--- config.mk ---
export PLATFORM = ihp-sg13g2
export DESIGN_NAME = rewire_stream_host
export DESIGN_NICKNAME = d
export VERILOG_FILES = /design/src/rtl/rewire_host_pkg.sv /design/src/rtl/rewire_host_fifo.sv /design/src/rtl/rewire_stream_host.sv
export SDC_FILE = /design/constraint.sdc
export NUM_CORES = 1
export LEC_CHECK = 0
export ABC_AREA = 1
export BUFFER_PORTS_ARGS = -buffer_cell sg13g2_buf_2
export CORE_MARGIN = 35
export CORE_UTILIZATION = 60
export CTS_CLUSTER_DIAMETER = 50
export CTS_CLUSTER_SIZE = 7
export DETAILED_ROUTE_END_ITERATION = 10
export GPL_TIMING_DRIVEN = 0
export PLACE_DENSITY = 0.84
export SLEW_MARGIN = 20
export SYNTH_ARGS = -nofsm -noshare
export SYNTH_HDL_FRONTEND = slang
export SYNTH_SLANG_ARGS = --single-unit
--- constraint.sdc ---
create_clock -name clk -period 3.4 [get_ports clk]
set_clock_uncertainty 0.1 [all_clocks]
set_input_delay 0.34 -clock clk [delete_from_list [all_inputs] [get_ports clk]]
set_output_delay 0.34 -clock clk [all_outputs]
set_load 0.02 [all_outputs]
--- src/rtl/rewire_host_pkg.sv ---
// Shared types and helpers for the ReWire stream host.
// Holds the host FSM states, default FIFO pointer geometry and a saturating counter step.
package rewire_host_pkg;

    typedef enum logic [1:0] {
        DEV_RST = 2'd0,
        RUN     = 2'd1,
        HALTED  = 2'd2
    } state_t;

    localparam int FIFO_DEPTH_DEF = 4;
    localparam int PTR_W_DEF      = $clog2(FIFO_DEPTH_DEF);

    // Increment a counter of width w (1..32) held in the low bits of v; it sticks at all-ones.
    function automatic logic [31:0] sat_inc(input logic [31:0] v, input int unsigned w);
        logic [31:0] max_val;
        max_val = (w >= 32) ? 32'hFFFF_FFFF : ((32'd1 << w) - 32'd1);
        return (v == max_val) ? v : v + 32'd1;
    endfunction

endpackage

--- src/rtl/rewire_host_fifo.sv ---
// Synchronous capture FIFO for device output bytes.
// Push-while-full is accepted only when a pop happens in the same cycle; the parent decides drops.
module rewire_host_fifo #(
    parameter int DATA_W = 8,
    parameter int DEPTH  = 4
) (
    input  logic              clk,
    input  logic              rst,
    input  logic              flush,
    input  logic              push,
    input  logic              pop,
    input  logic [DATA_W-1:0] wdata,
    output logic              full,
    output logic              empty,
    output logic [DATA_W-1:0] head
);
    localparam int PTR_W = $clog2(DEPTH);

    logic [PTR_W:0]      wr_ptr;
    logic [PTR_W:0]      rd_ptr;
    logic [DATA_W-1:0]   mem [DEPTH];
    logic                do_push;
    logic                do_pop;

    // Pointers carry an extra wrap bit so equal indices can mean either empty or full.
    assign empty   = (wr_ptr == rd_ptr);
    assign full    = (wr_ptr[PTR_W] != rd_ptr[PTR_W]) &&
                     (wr_ptr[PTR_W-1:0] == rd_ptr[PTR_W-1:0]);
    assign do_pop  = pop && !empty;
    assign do_push = push && (!full || do_pop);
    assign head    = mem[rd_ptr[PTR_W-1:0]];

    always_ff @(posedge clk or posedge rst) begin
        if (rst) begin
            wr_ptr <= '0;
            rd_ptr <= '0;
        end else if (flush) begin
            wr_ptr <= '0;
            rd_ptr <= '0;
        end else begin
            if (do_push) wr_ptr <= wr_ptr + 1'b1;
            if (do_pop)  rd_ptr <= rd_ptr + 1'b1;
        end
    end

    always_ff @(posedge clk) begin
        if (do_push && !flush) mem[wr_ptr[PTR_W-1:0]] <= wdata;
    end

endmodule

--- src/rtl/rewire_stream_host.sv ---
// Host driver for a lockstep ReWire device: turns a valid/ready byte stream into device steps
// and buffers the device output for a downstream valid/ready consumer.
module rewire_stream_host
    import rewire_host_pkg::*;
#(
    parameter int                DATA_W     = 8,
    parameter int                FIFO_DEPTH = FIFO_DEPTH_DEF,
    parameter logic [DATA_W-1:0] IDLE_BYTE  = '0,
    parameter int                CNT_W      = 16
) (
    input  logic              clk,
    input  logic              rst,
    input  logic              restart,
    input  logic              s_valid,
    input  logic [DATA_W-1:0] s_data,
    output logic              s_ready,
    output logic              dev_rst,
    output logic [DATA_W-1:0] dev_in,
    input  logic [DATA_W-1:0] dev_out,
    input  logic              dev_continue,
    output logic              m_valid,
    output logic [DATA_W-1:0] m_data,
    input  logic              m_ready,
    output logic              done,
    output logic [CNT_W-1:0]  step_cnt,
    output logic [CNT_W-1:0]  overflow_cnt
);
    state_t state;
    state_t state_nxt;

    logic valid_step;
    logic fifo_full;
    logic fifo_empty;
    logic fifo_pop;
    logic fifo_push;
    logic drop;

    always_ff @(posedge clk or posedge rst) begin
        if (rst) state <= DEV_RST;
        else     state <= state_nxt;
    end

    // restart outranks a same-cycle step; a step with continue low is the last one captured.
    always_comb begin
        state_nxt = state;
        case (state)
            DEV_RST: state_nxt = RUN;
            RUN: begin
                if (restart)                      state_nxt = DEV_RST;
                else if (s_valid && !dev_continue) state_nxt = HALTED;
            end
            HALTED: begin
                if (restart) state_nxt = DEV_RST;
            end
            default: state_nxt = DEV_RST;
        endcase
    end

    assign s_ready = (state == RUN);
    assign dev_rst = (state == DEV_RST);
    assign done    = (state == HALTED);
    assign dev_in  = (s_ready && s_valid) ? s_data : IDLE_BYTE;

    assign valid_step = s_valid && s_ready && !restart;
    assign fifo_pop   = m_valid && m_ready;
    assign drop       = valid_step && fifo_full && !fifo_pop;
    assign fifo_push  = valid_step && !drop;
    assign m_valid    = !fifo_empty;

    rewire_host_fifo #(
        .DATA_W (DATA_W),
        .DEPTH  (FIFO_DEPTH)
    ) u_fifo (
        .clk   (clk),
        .rst   (rst),
        .flush (restart),
        .push  (fifo_push),
        .pop   (fifo_pop),
        .wdata (dev_out),
        .full  (fifo_full),
        .empty (fifo_empty),
        .head  (m_data)
    );

    always_ff @(posedge clk or posedge rst) begin
        if (rst) begin
            step_cnt     <= '0;
            overflow_cnt <= '0;
        end else if (restart) begin
            step_cnt     <= '0;
            overflow_cnt <= '0;
        end else begin
            if (valid_step) step_cnt     <= CNT_W'(sat_inc(32'(step_cnt), CNT_W));
            if (drop)       overflow_cnt <= CNT_W'(sat_inc(32'(overflow_cnt), CNT_W));
        end
    end

endmodule

# Yosys cells after proc, flatten, opt, wreduce, memory -nomap -nowiden
# Memories as Yosys holds them, arrays and structs flattened.
# Cells that the tools add are included.
# word_totals
n_memories	1
ff_bits	40
wordCells	64
in_bits	22
mem_bits_rw	32
# op_classes
n_eq_ne	11
muxes	17
n_reduce_logical	26
addsub	4
# mem_list
memory	depth	width	read_ports	rd_ports_with_merged_regs	wr	line	rtl
u_fifo.mem	4	8	1	0	1	rewire_host_fifo.sv:21	logic [DATA_W-1:0] mem [DEPTH];
# ops
cell	count
two-way mux 16 bit	6
adder 16 x 1 -> 16 bit (second input constant)	2
== test 16 bit (second input constant)	2
two-way mux 3 bit	4
logical AND 1 bit	11
two-way mux 8 bit	1
nonzero test 2 bit	4
adder 3 x 1 -> 3 bit (second input constant)	2
zero test 1 bit	6
two-way mux 2 bit	3
!= test 2 bit (second input constant)	3
case mux 2 bit (3 select lines)	1
AND reduction 2 bit	3
== test 3 bit	1
!= test 3 x 2 -> 1 bit (second input constant)	1
== test 2 x 1 -> 1 bit (second input constant)	1
== test 2 bit	1
== test 2 bit (second input constant)	1
zero test 2 bit	1
two-way mux 1 bit	2
logical OR 1 bit	1
!= test 1 bit	1

# Depth between registers and ports, before layout
# Gate-level depths: netlist (run 1).
# depth
depth_word	11
depth_mapped	16
mapped_depth_nobuf	16

# By module
# From an unflattened synthesis (run 1), not the netlist that was laid out.
# unflattened
hier_cells	477
hier_area_um2	7039.6
# modules_own_cells
mod	area_per_inst_um2	seq_area_each_um2	cells_each	instances
rewire_stream_host	3538.1	1665.6	249	1
rewire_host_fifo	3501.5	1861.6	228	1

# Least setup slack after synthesis (run 1)
# Ideal clock, no wire load.
# synth_timing
kind	reg2reg
startpoint	reg overflow_cnt[0]
endpoint	reg overflow_cnt[1]
n_path_buf	1
path_stages_with_launch	16
synth_period_minus_slack_ps	1709
path_slack_ps	1691
t_required_ps	3181
arrival_ps	1490
cell_sequence	dfrbpq_1 > nand2_2 > nor2b_2 > nand2_2 > nor2b_2 > nand2_2 > nor2_2 > nand2_2 > nor2b_2 > nand2_2 > nor3_2 > nand3_1 > nand2_2 > buf_8 > nand3_1 > nand2_1
# synth_between
elab_chain_len	4
# synth_lines
element	line	rtl
start, declared	rewire_stream_host.sv:26	output logic [CNT_W-1:0] overflow_cnt
start signal, assigned	rewire_stream_host.sv:94	if (drop) overflow_cnt <= CNT_W'(sat_inc(32'(overflow_cnt), CNT_W));
adder 16 x 1 -> 16 bit	rewire_host_pkg.sv:18	return (v == max_val) ? v : v + 32'd1;
two-way mux 16 bit	rewire_host_pkg.sv:18	
two-way mux 16 bit	rewire_stream_host.sv:94	
two-way mux 16 bit	rewire_stream_host.sv:89	end else if (restart) begin
# Several ways; a longest one is shown, not always the timed one. The select of a mux whose other input is x is not followed.
# A chain may end at the register's enable or synchronous reset.

# Final worst setup path (run 1)
# layout_timing
startpoint	reg overflow_cnt[1]
endpoint	reg overflow_cnt[1]
# Same word-level chain as after synthesis.

==> results of run 1 <==
power breakdown:
group          internal (uW)  switching, uW  total [uW]
registers               1330           54.1        1390
logic                    157            275         433
clock network            361            234         595
total                   1850            563        2420
metrics by stage:
stage                     total power (uW)  instances  util [%]  hold slack, ns  area (um2)
after CTS                             2429        623     76.59          0.1128        8292
after global routing                  2516        623     76.59          0.1209        8292
after detailed placement              1833        598     72.57          0.1824        7856
after floorplan                       1641        501         -          0.1680        7022
final                                 2416        623     76.59          0.1240        8292
after global placement                1797        573     70.89          0.1778        7675
metal layers:
| layer | wire [um] | up-vias |
|---|---|---|
| Metal1 | - | 1839 |
| Metal2 | 8316 | 1680 |
| Metal3 | 6480 | 132 |
| Metal4 | 768 | 8 |
| Metal5 | 57 | - |
cell type report:
type | count | share of cell area, %
Clock inverter | 8 | 0.5252
Tie cell | 32 | 2.801
Clock buffer | 17 | 4.726
Timing Repair Buffer | 97 | 10.07
Multi-Input combinational cell | 336 | 34.57
Buffer | 20 | 2.079
Sequential cell | 72 | 42.54
Inverter | 41 | 2.691
final timing paths:
check / to / depth (start not counted) / from
worst max register to register: overflow_cnt[1]$_DFFE_PP0P_ / 16 / overflow_cnt[1]$_DFFE_PP0P_
worst min register to register: u_fifo.mem[2][5]$_DFFE_PP_ / 2 / u_fifo.mem[2][5]$_DFFE_PP_
min in group asynchronous: u_fifo.wr_ptr[1]$_DFFE_PP0P_ / 3 / rst
worst min-delay path: overflow_cnt[4]$_DFFE_PP0P_ / 4 / restart
worst max-delay path: overflow_cnt[1]$_DFFE_PP0P_ / 16 / overflow_cnt[1]$_DFFE_PP0P_
max in group asynchronous: step_cnt[3]$_DFFE_PP0P_ / 4 / rst
flip-flops by register name, indices dropped and copies added (netlist names):
register,count
overflow_cnt,16
state,2
step_cnt,16
u_fifo.mem,32
u_fifo.rd_ptr,3
u_fifo.wr_ptr,3
cells in the final DEF, fill, tap and decap left out:
master	n
buf_2	74
a22oi_1	8
xor2_1	6
nand4_1	2
and3_1	1
nand3b_1	1
o21ai_1	30
buf_8	17
buf_4	2
nor3_2	4
buf_1	41
a21o_1	2
dfrbpq_1	72
inv_1	49
nand2_2	8
nand3_1	24
nor2b_2	3
xnor2_1	1
nor2b_1	13
nand2b_1	5
a21oi_1	33
nand2_1	124
nor2_1	46
nor3_1	24
nor2_2	1
tiehi	32
logic make-up (layout without fill, tap and decap cells):
family	count (synthesis)	after routing	synth area share, %
XOR/XNOR	7	7	1.495
buffers and inverters	61	183	5.820
other	1	32	0.1068
flip-flops	72	72	51.90
AO/OA/AOI/OAI	73	73	10.06
AND/OR/NAND/NOR	256	256	30.62
tightest hold or removal path, stage by stage:
cell and delay (ns):
buf_1 0.06, nor3_1 0.04, nand2_1 0.04, nand2_1 0.04
==> metrics.md, run 1 <==
| Metric | Value |
|---|---|
| Post-CTS setup buffer count | `0` |
| CTS Hold Bufs | `0` |
| Area leader, netlist | `dfrbpq_1` |
| Clock Sinks | `72` |
| Worst-path clk slew | `approximately 0.030 ns` |
| Maximum fanout along the worst path | `8` |
| Hold WC Path Type | `in2reg` |
| Crit Path Class | `reg2reg` |
| WP buf/inv | `2` |
| Post-Place Worst Slack | `around 1.3 ns` |
| Share of cells above drive strength 1 | `17.50%` |
| Max-fanout violation count | `1` |
| Register-to-register setup slack | `about 1.2 ns` |
| Area growth syn-to-layout | `22.00%` |
| Cts repair resizes | `0` |
| Finish-stage setup viols | `0` |
| Tcrit/Tclk final | `63.65%` |
| Final WL | `15620 um` |
| Synth Area per Inst | `around 14 um2` |
| Final ANT Viol Nets | `0` |
| Slowest CP cell | `dfrbpq_1` |
| CTS tree | `done` |
| RSZ-0062 raised after global routing | `no` |
| DR iter-0 viols | `roughly 210` |
| Distinct cells, synth | `26` |
| GP Congestion | `around 0.50` |
| Final hold viol count | `0` |
| Crit path cell chain | `nand2_2 > nor2b_2 > nand2_2 > nor2b_2 > nand2_2 > nor2_2 > nand2_2 > nor2b_2 > nand2_2 > nor3_2 > nand3_1 > nand2_2 > buf_8 > buf_1 > nand3_1 > nand2_1` |
| Metal3 usage | `9.973%` |
| Post-synthesis sequential area ratio | `approximately 52%` |
| Cell with the most instances after synthesis | `nand2_1` |
| Total GRT Usage | `6.724%` |
| DRC Markers | `0` |
| Multi-input gate area | `2867 um2` |
| Maxcap violations | `0` |
| Top post-synthesis cells by area | `dfrbpq_1, nand2_1, nor2_1` |
| Initial antenna violation count | `0` |
| Failing checks | `fanout limit` |
| Crit-path leading delay family | `simple AND/OR/NAND/NOR gates` |
| Largest net degree at the start of global routing | `17` |
| Pre-antenna DRT Iters | `4` |
| Yosys Warn Count | `1` |
| Slew Viols, Final | `0` |
| Post-Syn Area | `6797 um2` |
| CP endpoint kind | `register` |
| Detailed Place HPWL | `12160 um` |
| TAP cells | `0` |
| Status | `finished, violations left` |
| I/O Pins | `74` |
| Clock latency on the worst-skew pair | `0.33 ns` |
| Routed via count | `approximately 3700` |
| # rows | `27` |
| Crit path required time | `3.51 ns` |
| CTS max path bufs | `2` |
| Synth top area share | `around 52%` |
| CP startpoint kind | `register` |
| Slew margin rel. | `between 80% and 90%` |
| Clock root cell | `buf_4` |
| Post-synthesis register bit count | `72` |
| Die area | `31130 um2` |
| F_max | `between 0.4 and 0.5 GHz` |
| Initial Utilization | `62.78%` |
| Setup_tns | `0 ns` |
| Post-synth top flop | `dfrbpq_1` |
| Worst VDD drop | `6.671 mV` |
| Global-route wire length before repair | `23850 um` |
| Reg area | `3527 um2` |
| Slew @ Worst Pin | `0.2689 ns` |
| PortBufs | `72` |
| Metal4 Usage GRT | `less than 1%` |
| Worst Path Arrival | `2.27 ns` |
| Pwr Density | `a little under 300 nW/um2` |
| Post-Syn Instances | `between 400 and 500` |
| Final setup margin | `about 1.2 ns` |
| Lkg Pwr | `0.2055 uW` |
| DR WL/cell | `25.08 um` |
| Total gr overflow | `0` |
| Nets@finish | `639` |
| Die Wd | `176.4 um` |
| Vias in the first global route | `3518` |
| ANT cells | `0` |
| Htree depth | `4` |
| Core ar. | `between 10000 and 15000 um2` |
| Post-synth top cells | `nand2_1, dfrbpq_1, nor2_1, inv_1, a21oi_1` |
| Most used cell, CP | `nand2_2` |
| Via-per-instance ratio | `5.873` |
| Min cycle time layout | `2.164 ns` |
| Most crowded layer after global routing | `Metal2` |
| FILL cells | `486` |
| Critical Path Max Stage Delay | `0.24 ns` |
| Total CTS buffers | `17` |
| Die height | `between 150 and 200 um` |
| Metal2 Usage GRT | `17.68%` |
Power figures use the tool's default switching activity.
==> inputs of run 2 (changes only) <==
CORE_UTILIZATION = 56   (was 60)
PLACE_DENSITY = 0.79   (was 0.84)
clock period = 2.1 ns   (was 3.4 ns; I/O delays follow)
==> run 2 against run 1 <==
Compared with the run above: the flow still finishes with violations (fanout limit); register-to-register slack worse by 1.1 ns; critical path depth did not move; hold slack got worse by 0.10 ns; utilization decreased by 2.8 points; sequential cell count unchanged; via count fell by 1.2%; non-clock buffer count is 25 higher; largest power group unchanged.
==> metrics.md, run 2 (synthesis results as in run 1) <==
| Metric | Value |
|---|---|
| Area growth syn-to-layout | `26.32%` |
| Global-route wire length before repair | `23580 um (-1.1%)` |
| Largest net degree at the start of global routing | `17 (unchanged)` |
| TAP cells | `0 (unchanged)` |
| Crit Path Class | `reg2reg` |
| Status | `finished, violations left` |
| Final setup margin | `0.09312 ns (-1.143 ns)` |
| Finish-stage setup viols | `0 (unchanged)` |
| Nets@finish | `664 (+3.9%)` |
| DR iter-0 viols | `209 (unchanged)` |
| Most frequent cells in the layout | `nand2_1, buf_2, dfrbpq_1` |
| Initial Utilization | `58.42% (-4.4 points)` |
| Core Util, Final | `73.80% (-2.8 points)` |
| Die Wd | `180.2 um (+2.1%)` |
| Die height | `180.2 um (+2.1%)` |
| CTS tree | `done` |
| Worst-path clk slew | `0.03 ns (about the same)` |
| Post-Place Worst Slack | `0.007942 ns (-1.307 ns)` |
| Worst Path Arrival | `2.13 ns (-0.14 ns)` |
| Total GRT Usage | `6.288% (-0.44 points)` |
| Tcrit/Tclk final | `95.57% (+32 points)` |
| Die area | `32460 um2 (+4.3%)` |
| Core ar. | `11630 um2 (+7.5%)` |
| DR WL/cell | `24.05 um (-4.1%)` |
| CTS max path bufs | `2 (unchanged)` |
| Total CTS buffers | `17 (unchanged)` |
| Htree depth | `4 (unchanged)` |
| Slew margin rel. | `90.11% (+0.84 points)` |
| Lkg Pwr | `0.2351 uW (+14%)` |
| Clock root cell | `buf_4` |
| Min cycle time layout | `2.007 ns (-0.1572 ns)` |
| WP buf/inv | `2 (unchanged)` |
| Max FFs per register | `32 (unchanged)` |
| Final ANT Viol Nets | `0 (unchanged)` |
| Worst VDD drop | `7.385 mV (+11%)` |
| GP Congestion | `0.5213 (+4.9%)` |
| Most common cell after layout, fill and taps aside | `nand2_1` |
| Final hold viol count | `0 (unchanged)` |
| Clock Sinks | `72 (unchanged)` |
| DRC Markers | `0 (unchanged)` |
| Setup_tns | `0 ns (unchanged)` |
| Crit-path leading delay family | `simple AND/OR/NAND/NOR gates` |
| PortBufs | `72 (unchanged)` |
| CP endpoint kind | `register` |
| Max-fanout violation count | `1 (unchanged)` |
| Share of cells above drive strength 1 | `18.52% (+1.0 points)` |
| Detailed Place HPWL | `11840 um (-2.6%)` |
| ANT cells | `0 (unchanged)` |
| Slowest CP cell | `dfrbpq_1` |
| # rows | `28 (+3.7%)` |
| Maxcap violations | `0 (unchanged)` |
| Pre-antenna DRT Iters | `4 (unchanged)` |
| Slew Viols, Final | `0 (unchanged)` |
| CP startpoint kind | `register` |
| Total gr overflow | `0 (unchanged)` |
| Vias in the first global route | `3502 (-0.45%)` |
| I/O Pins | `74 (unchanged)` |
| F_max | `0.4983 GHz (+7.8%)` |
| Placed Area | `7849 um2 (about the same)` |
| Routed via count | `3616 (-1.2%)` |
| Clock latency on the worst-skew pair | `0.34 ns (about the same)` |
| Most used cell, CP | `nand2_2` |
| Maximum fanout along the worst path | `8 (unchanged)` |
| Initial antenna violation count | `0 (unchanged)` |
| Crit path required time | `2.22 ns (-1.29 ns)` |
| Critical Path Max Stage Delay | `0.24 ns (about the same)` |
| Pwr Density | `455.4 nW/um2 (+56%)` |
| Final Instance Area | `8586 um2 (+3.5%)` |
| Crit path cell chain | `nand2_2 > nor2b_2 > nand2_2 > nor2b_2 > nand2_2 > nor2_2 > nand2_2 > nor2b_2 > nand2_2 > nor3_2 > nand3_1 > nand2_2 > buf_8 > buf_2 > nand3_1 > nand2_1` |
| Hold WC Path Type | `in2reg` |
| Final WL | `15590 um (-0.23%)` |
| Slew @ Worst Pin | `0.2479 ns (-0.02095 ns)` |
| Failing checks | `fanout limit` |
| Layout Cells excl Fill | `648 (+4.0%)` |
| Via-per-instance ratio | `5.580 (-5.0%)` |
| Dpl cells | `597 (-0.17%)` |
## run 2: worst register-to-register path: cells and delay by family, from the launching register on
family / cells / stage delay (ns)
buffers and inverters: 2 / 0.22
DFF: 1 / 0.24
and+or+nand+nor: 14 / 1.33
## run 2: layout make-up
cell class / instances / area [um2]
Sequential cell: 72 / 3531
Fill cell: 569 / 3048
Multi-Input combinational cell: 336 / 2896
Timing Repair Buffer: 122 / 1094
Clock buffer: 17 / 391.9
Tie cell: 32 / 232.2
Inverter: 41 / 225.0
Buffer: 20 / 172.4
Clock inverter: 8 / 43.55
## run 2: final timing paths
check,cells past startpoint,slack (ns),from,to
max in group asynchronous,4,1.36,rst,step_cnt[6]$_DFFE_PP0P_
worst max-delay path,16,0.09,overflow_cnt[1]$_DFFE_PP0P_,overflow_cnt[7]$_DFFE_PP0P_
worst min-delay path,3,0.02,dev_out[6],u_fifo.mem[1][6]$_DFFE_PP_
worst min register to register,2,0.19,u_fifo.mem[0][1]$_DFFE_PP_,u_fifo.mem[0][1]$_DFFE_PP_
worst max register to register,16,0.09,overflow_cnt[1]$_DFFE_PP0P_,overflow_cnt[7]$_DFFE_PP0P_
min in group asynchronous,3,0.23,rst,step_cnt[9]$_DFFE_PP0P_
## run 2: stage by stage
| step | hold slack, ns | total power, uW |
|---|---|---|
| 6_report | 0.01908 | 3910 |
| 5_1_grt | 0.008895 | 4068 |
| 4_1_cts | 0.01414 | 3924 |
| 3_5_place_dp | 0.1823 | 2959 |
| 3_3_place_gp | 0.1785 | 2914 |
| 2_1_floorplan | 0.1680 | 2657 |
## run 2: layer usage
| metal | part of all wire [%] | wire, um | track usage [%] | vias to the layer above |
|---|---|---|---|---|
| Metal3 | 40 | 6210 | 9.227 | 103 |
| Metal2 | 57 | 8870 | 16.72 | 1624 |
| Metal1 | - | - | - | 1889 |
| Metal4 | 3.2 | 505 | 0 | 0 |
| Metal5 | 0 | 0 | 0 | - |
## run 2: what timing repair did
item / 4_1_cts / 5_1_grt
hold endpoints to repair: 16 / 0
pin swaps: 1 / 10
hold buffers: 8 / 0
gates resized for setup: 0 / 11
setup buffers: 1 / 17
endpoints found under the setup margin: 1 / 24
## run 2: report_power, final
part / internal, uW / switching (uW) / total [uW]
logic: 266 / 439 / 705
clock network: 585 / 377 / 962
registers: 2160 / 82.6 / 2240
total: 3010 / 898 / 3910
==> inputs of run 3 (changes only) <==
CORE_UTILIZATION = 57   (was 56)
CTS_BUF_LIST = sg13g2_buf_4 sg13g2_buf_8   (was unset)
PLACE_DENSITY = 0.8   (was 0.79)
==> run 3 against run 2 <==
Compared with the run above: first-iteration DRC count shrank 7.7%; maximum frequency up 2.4%; largest power group unchanged; register-to-register slack better by 0.05 ns; clock power barely moved; cell count unchanged; non-clock buffer count is the same; critical path type unchanged; routed wire length rose by 2.0%; design area up 0.17%; sequential cell count unchanged; global-route usage rose by 0.27 points; sequential power about the same; the run still ends with fanout limit unresolved.
==> metrics.md, run 3 (synthesis results as in run 1) <==
| Metric | Value |
|---|---|
| Worst VDD drop | `8.316 mV (+13%)` |
| Initial antenna violation count | `0 (unchanged)` |
| Maximum fanout along the worst path | `8 (unchanged)` |
| WHS Path Cells | `3 (unchanged)` |
| Detailed Place HPWL | `12230 um (+3.3%)` |
| Htree depth | `4 (unchanged)` |
| Area growth syn-to-layout | `26.54%` |
| Dpl cells | `598 (+0.17%)` |
| FILL cells | `534 (-6.2%)` |
| Total GRT Usage | `6.553% (+0.27 points)` |
| Die height | `179.2 um (-0.54%)` |
| Slew Viols, Final | `0 (unchanged)` |
| Die area | `32110 um2 (-1.1%)` |
| Post-Place Worst Slack | `-0.05476 ns (-0.06270 ns)` |
| Clock root cell | `buf_4` |
| Max FFs per register | `32 (unchanged)` |
| I/O Pins | `74 (unchanged)` |
| Lkg Pwr | `0.2324 uW (-1.2%)` |
| Pre-antenna DRT Iters | `4 (unchanged)` |
| Crit path required time | `2.21 ns (about the same)` |
| Metal3 WL | `6589 um (+6.1%)` |
| Register-to-register setup slack | `0.14 ns (+0.05 ns)` |
| Max-fanout violation count | `1 (unchanged)` |
| Initial Utilization | `58.94% (+0.51 points)` |
| Metal2 wire length | `8773 um (-1.1%)` |
| PortBufs | `72 (unchanged)` |
| Most common cell after layout, fill and taps aside | `nand2_1` |
| Slew margin rel. | `89.35% (-0.76 points)` |
| TAP cells | `0 (unchanged)` |
| Internal Pwr Total | `3014 uW (about the same)` |
| FF-to-FF End | `overflow_cnt[1]$_DFFE_PP0P_` |
| Status | `finished, violations left` |
| CTS max path bufs | `2 (unchanged)` |
| Share of cells above drive strength 1 | `18.36% (-0.15 points)` |
| Worst setup path start | `overflow_cnt[0]$_DFFE_PP0P_` |
| Final hold viol count | `0 (unchanged)` |
| Total CTS buffers | `17 (unchanged)` |
| Die Wd | `179.2 um (-0.54%)` |
| Hold WS | `0.01735 ns (-0.001730 ns)` |
| Min cycle time layout | `1.960 ns (-0.04658 ns)` |
| Worst-path clk slew | `0.03 ns (about the same)` |
| Via-per-instance ratio | `5.681 (+1.8%)` |
| # rows | `28 (unchanged)` |
| Global-route wire length before repair | `23540 um (-0.15%)` |
| F_max | `0.5101 GHz (+2.4%)` |
| Maxcap violations | `0 (unchanged)` |
| GP Congestion | `0.5216 (about the same)` |
| Routed via count | `3681 (+1.8%)` |
| Crit path capture | `overflow_cnt[1]$_DFFE_PP0P_` |
| Core ar. | `11530 um2 (-0.87%)` |
| Tcrit/Tclk final | `93.35% (-2.2 points)` |
| Placed Area | `7856 um2 (about the same)` |
| Hold WC Path Type | `in2reg` |
| CTS tree | `done` |
| Crit Path Class | `reg2reg` |
| Largest net degree at the start of global routing | `17 (unchanged)` |
| Clock Sinks | `72 (unchanged)` |
| Most frequent cells in the layout | `nand2_1, buf_2, dfrbpq_1` |
| Final setup margin | `0.1397 ns (+0.04658 ns)` |
| DR WL/cell | `24.54 um (+2.0%)` |
| Clock power share | `24.5% (about the same)` |
| Worst Path Arrival | `2.07 ns (-0.06 ns)` |
| Final Instance Area | `8600 um2 (+0.17%)` |
| Clock latency on the worst-skew pair | `0.33 ns (about the same)` |
| CP startpoint kind | `register` |
| Total chip power | `3921 uW (+0.28%)` |
| ANT cells | `0 (unchanged)` |
| Sequential Power Share | `57.2% (-0.2 points)` |
| Slew @ Worst Pin | `0.2669 ns (+0.01897 ns)` |
| Gate power share | `18.3% (+0.3 points)` |
| Layout Cells excl Fill | `648 (unchanged)` |
| Finish-stage setup viols | `0 (unchanged)` |
| Failing checks | `fanout limit` |
| Final WL | `15900 um (+2.0%)` |
| DR iter-0 viols | `193 (-7.7%)` |
| Net switching power | `906.9 uW (+0.96%)` |
| Nets@finish | `664 (unchanged)` |
| Total gr overflow | `0 (unchanged)` |
| Metal4 WL post-DR | `541 um (+7.1%)` |
| Vias in the first global route | `3536 (+0.97%)` |
| Reg2reg path depth | `16 (unchanged)` |
| RR Startpoint | `overflow_cnt[0]$_DFFE_PP0P_` |
| Switching Share | `23.13% (+0.15 points)` |
| Pwr Density | `455.9 nW/um2 (+0.12%)` |
| CP endpoint kind | `register` |
| Final ANT Viol Nets | `0 (unchanged)` |
| DRC Markers | `0 (unchanged)` |
## run 3: per-layer routing
metal | global-route usage [%] | vias to the layer above | part of all wire [%]
Metal2 | 17.30 | 1692 | 55
Metal3 | 9.571 | 92 | 41
Metal5 | 0 | - | 0
Metal4 | 0.1947 | 0 | 3.4
Metal1 | - | 1897 | -
## run 3: per-stage QoR
step                TNS (ns)  utilization, %
floorplan                  0               -
detailed placement   -0.3316           68.12
CTS                        0           73.33
global route        -0.05689           74.58
finish                     0           74.58
global placement           0           66.55
## run 3: power groups by stage
stage          logic, uW  registers [uW]  clock network, uW
3_3_place_gp         660            2250                  0
4_1_cts              718            2240                978
3_5_place_dp         704            2260                  0
5_1_grt              790            2260               1030
6_report             716            2240                963
2_1_floorplan        413            2240                  0
## run 3: what timing repair did
action,4_1_cts,5_1_grt
pin swaps,5,11
setup endpoints to repair,9,22
resized for setup,1,10
endpoints found under the hold margin,11,2
setup buffers,6,10
hold buffers,7,2
## run 3: worst min-delay path by stage
stage,startpoint,endpoint
floorplan,u_fifo.mem[0][0]$_DFFE_PP_,u_fifo.mem[0][0]$_DFFE_PP_
global placement,u_fifo.mem[1][0]$_DFFE_PP_,u_fifo.mem[1][0]$_DFFE_PP_
detailed placement,u_fifo.mem[0][1]$_DFFE_PP_,u_fifo.mem[0][1]$_DFFE_PP_
CTS,dev_out[5],u_fifo.mem[1][5]$_DFFE_PP_
global route,dev_out[4],u_fifo.mem[3][4]$_DFFE_PP_
finish,dev_out[6],u_fifo.mem[1][6]$_DFFE_PP_
## run 3: final cells by class
type,count,area (um2),area share [%]
sequential,72,3529,41.03
multi-input combinational,336,2899,33.71
timing repair buffer,122,1109,12.89
clock buffer,17,391.9,4.557
tie,32,232.2,2.700
inverter,41,223.2,2.595
buffer,20,172.4,2.004
clock inverter,8,43.55,0.5063
## run 3: critical path, cell delays in order, from the launching register on
cell	delay [ns]
dfrbpq_1	0.25
nand2_2	0.07
nor2b_2	0.08
nand2_2	0.07
nor2b_2	0.10
nand2_2	0.07
nor2_2	0.10
nand2_2	0.08
nor2b_2	0.08
nand2_2	0.08
nor3_2	0.13
nand3_1	0.13
nand2_2	0.12
buf_8	0.10
buf_2	0.12
nand3_1	0.10
nand2_1	0.06
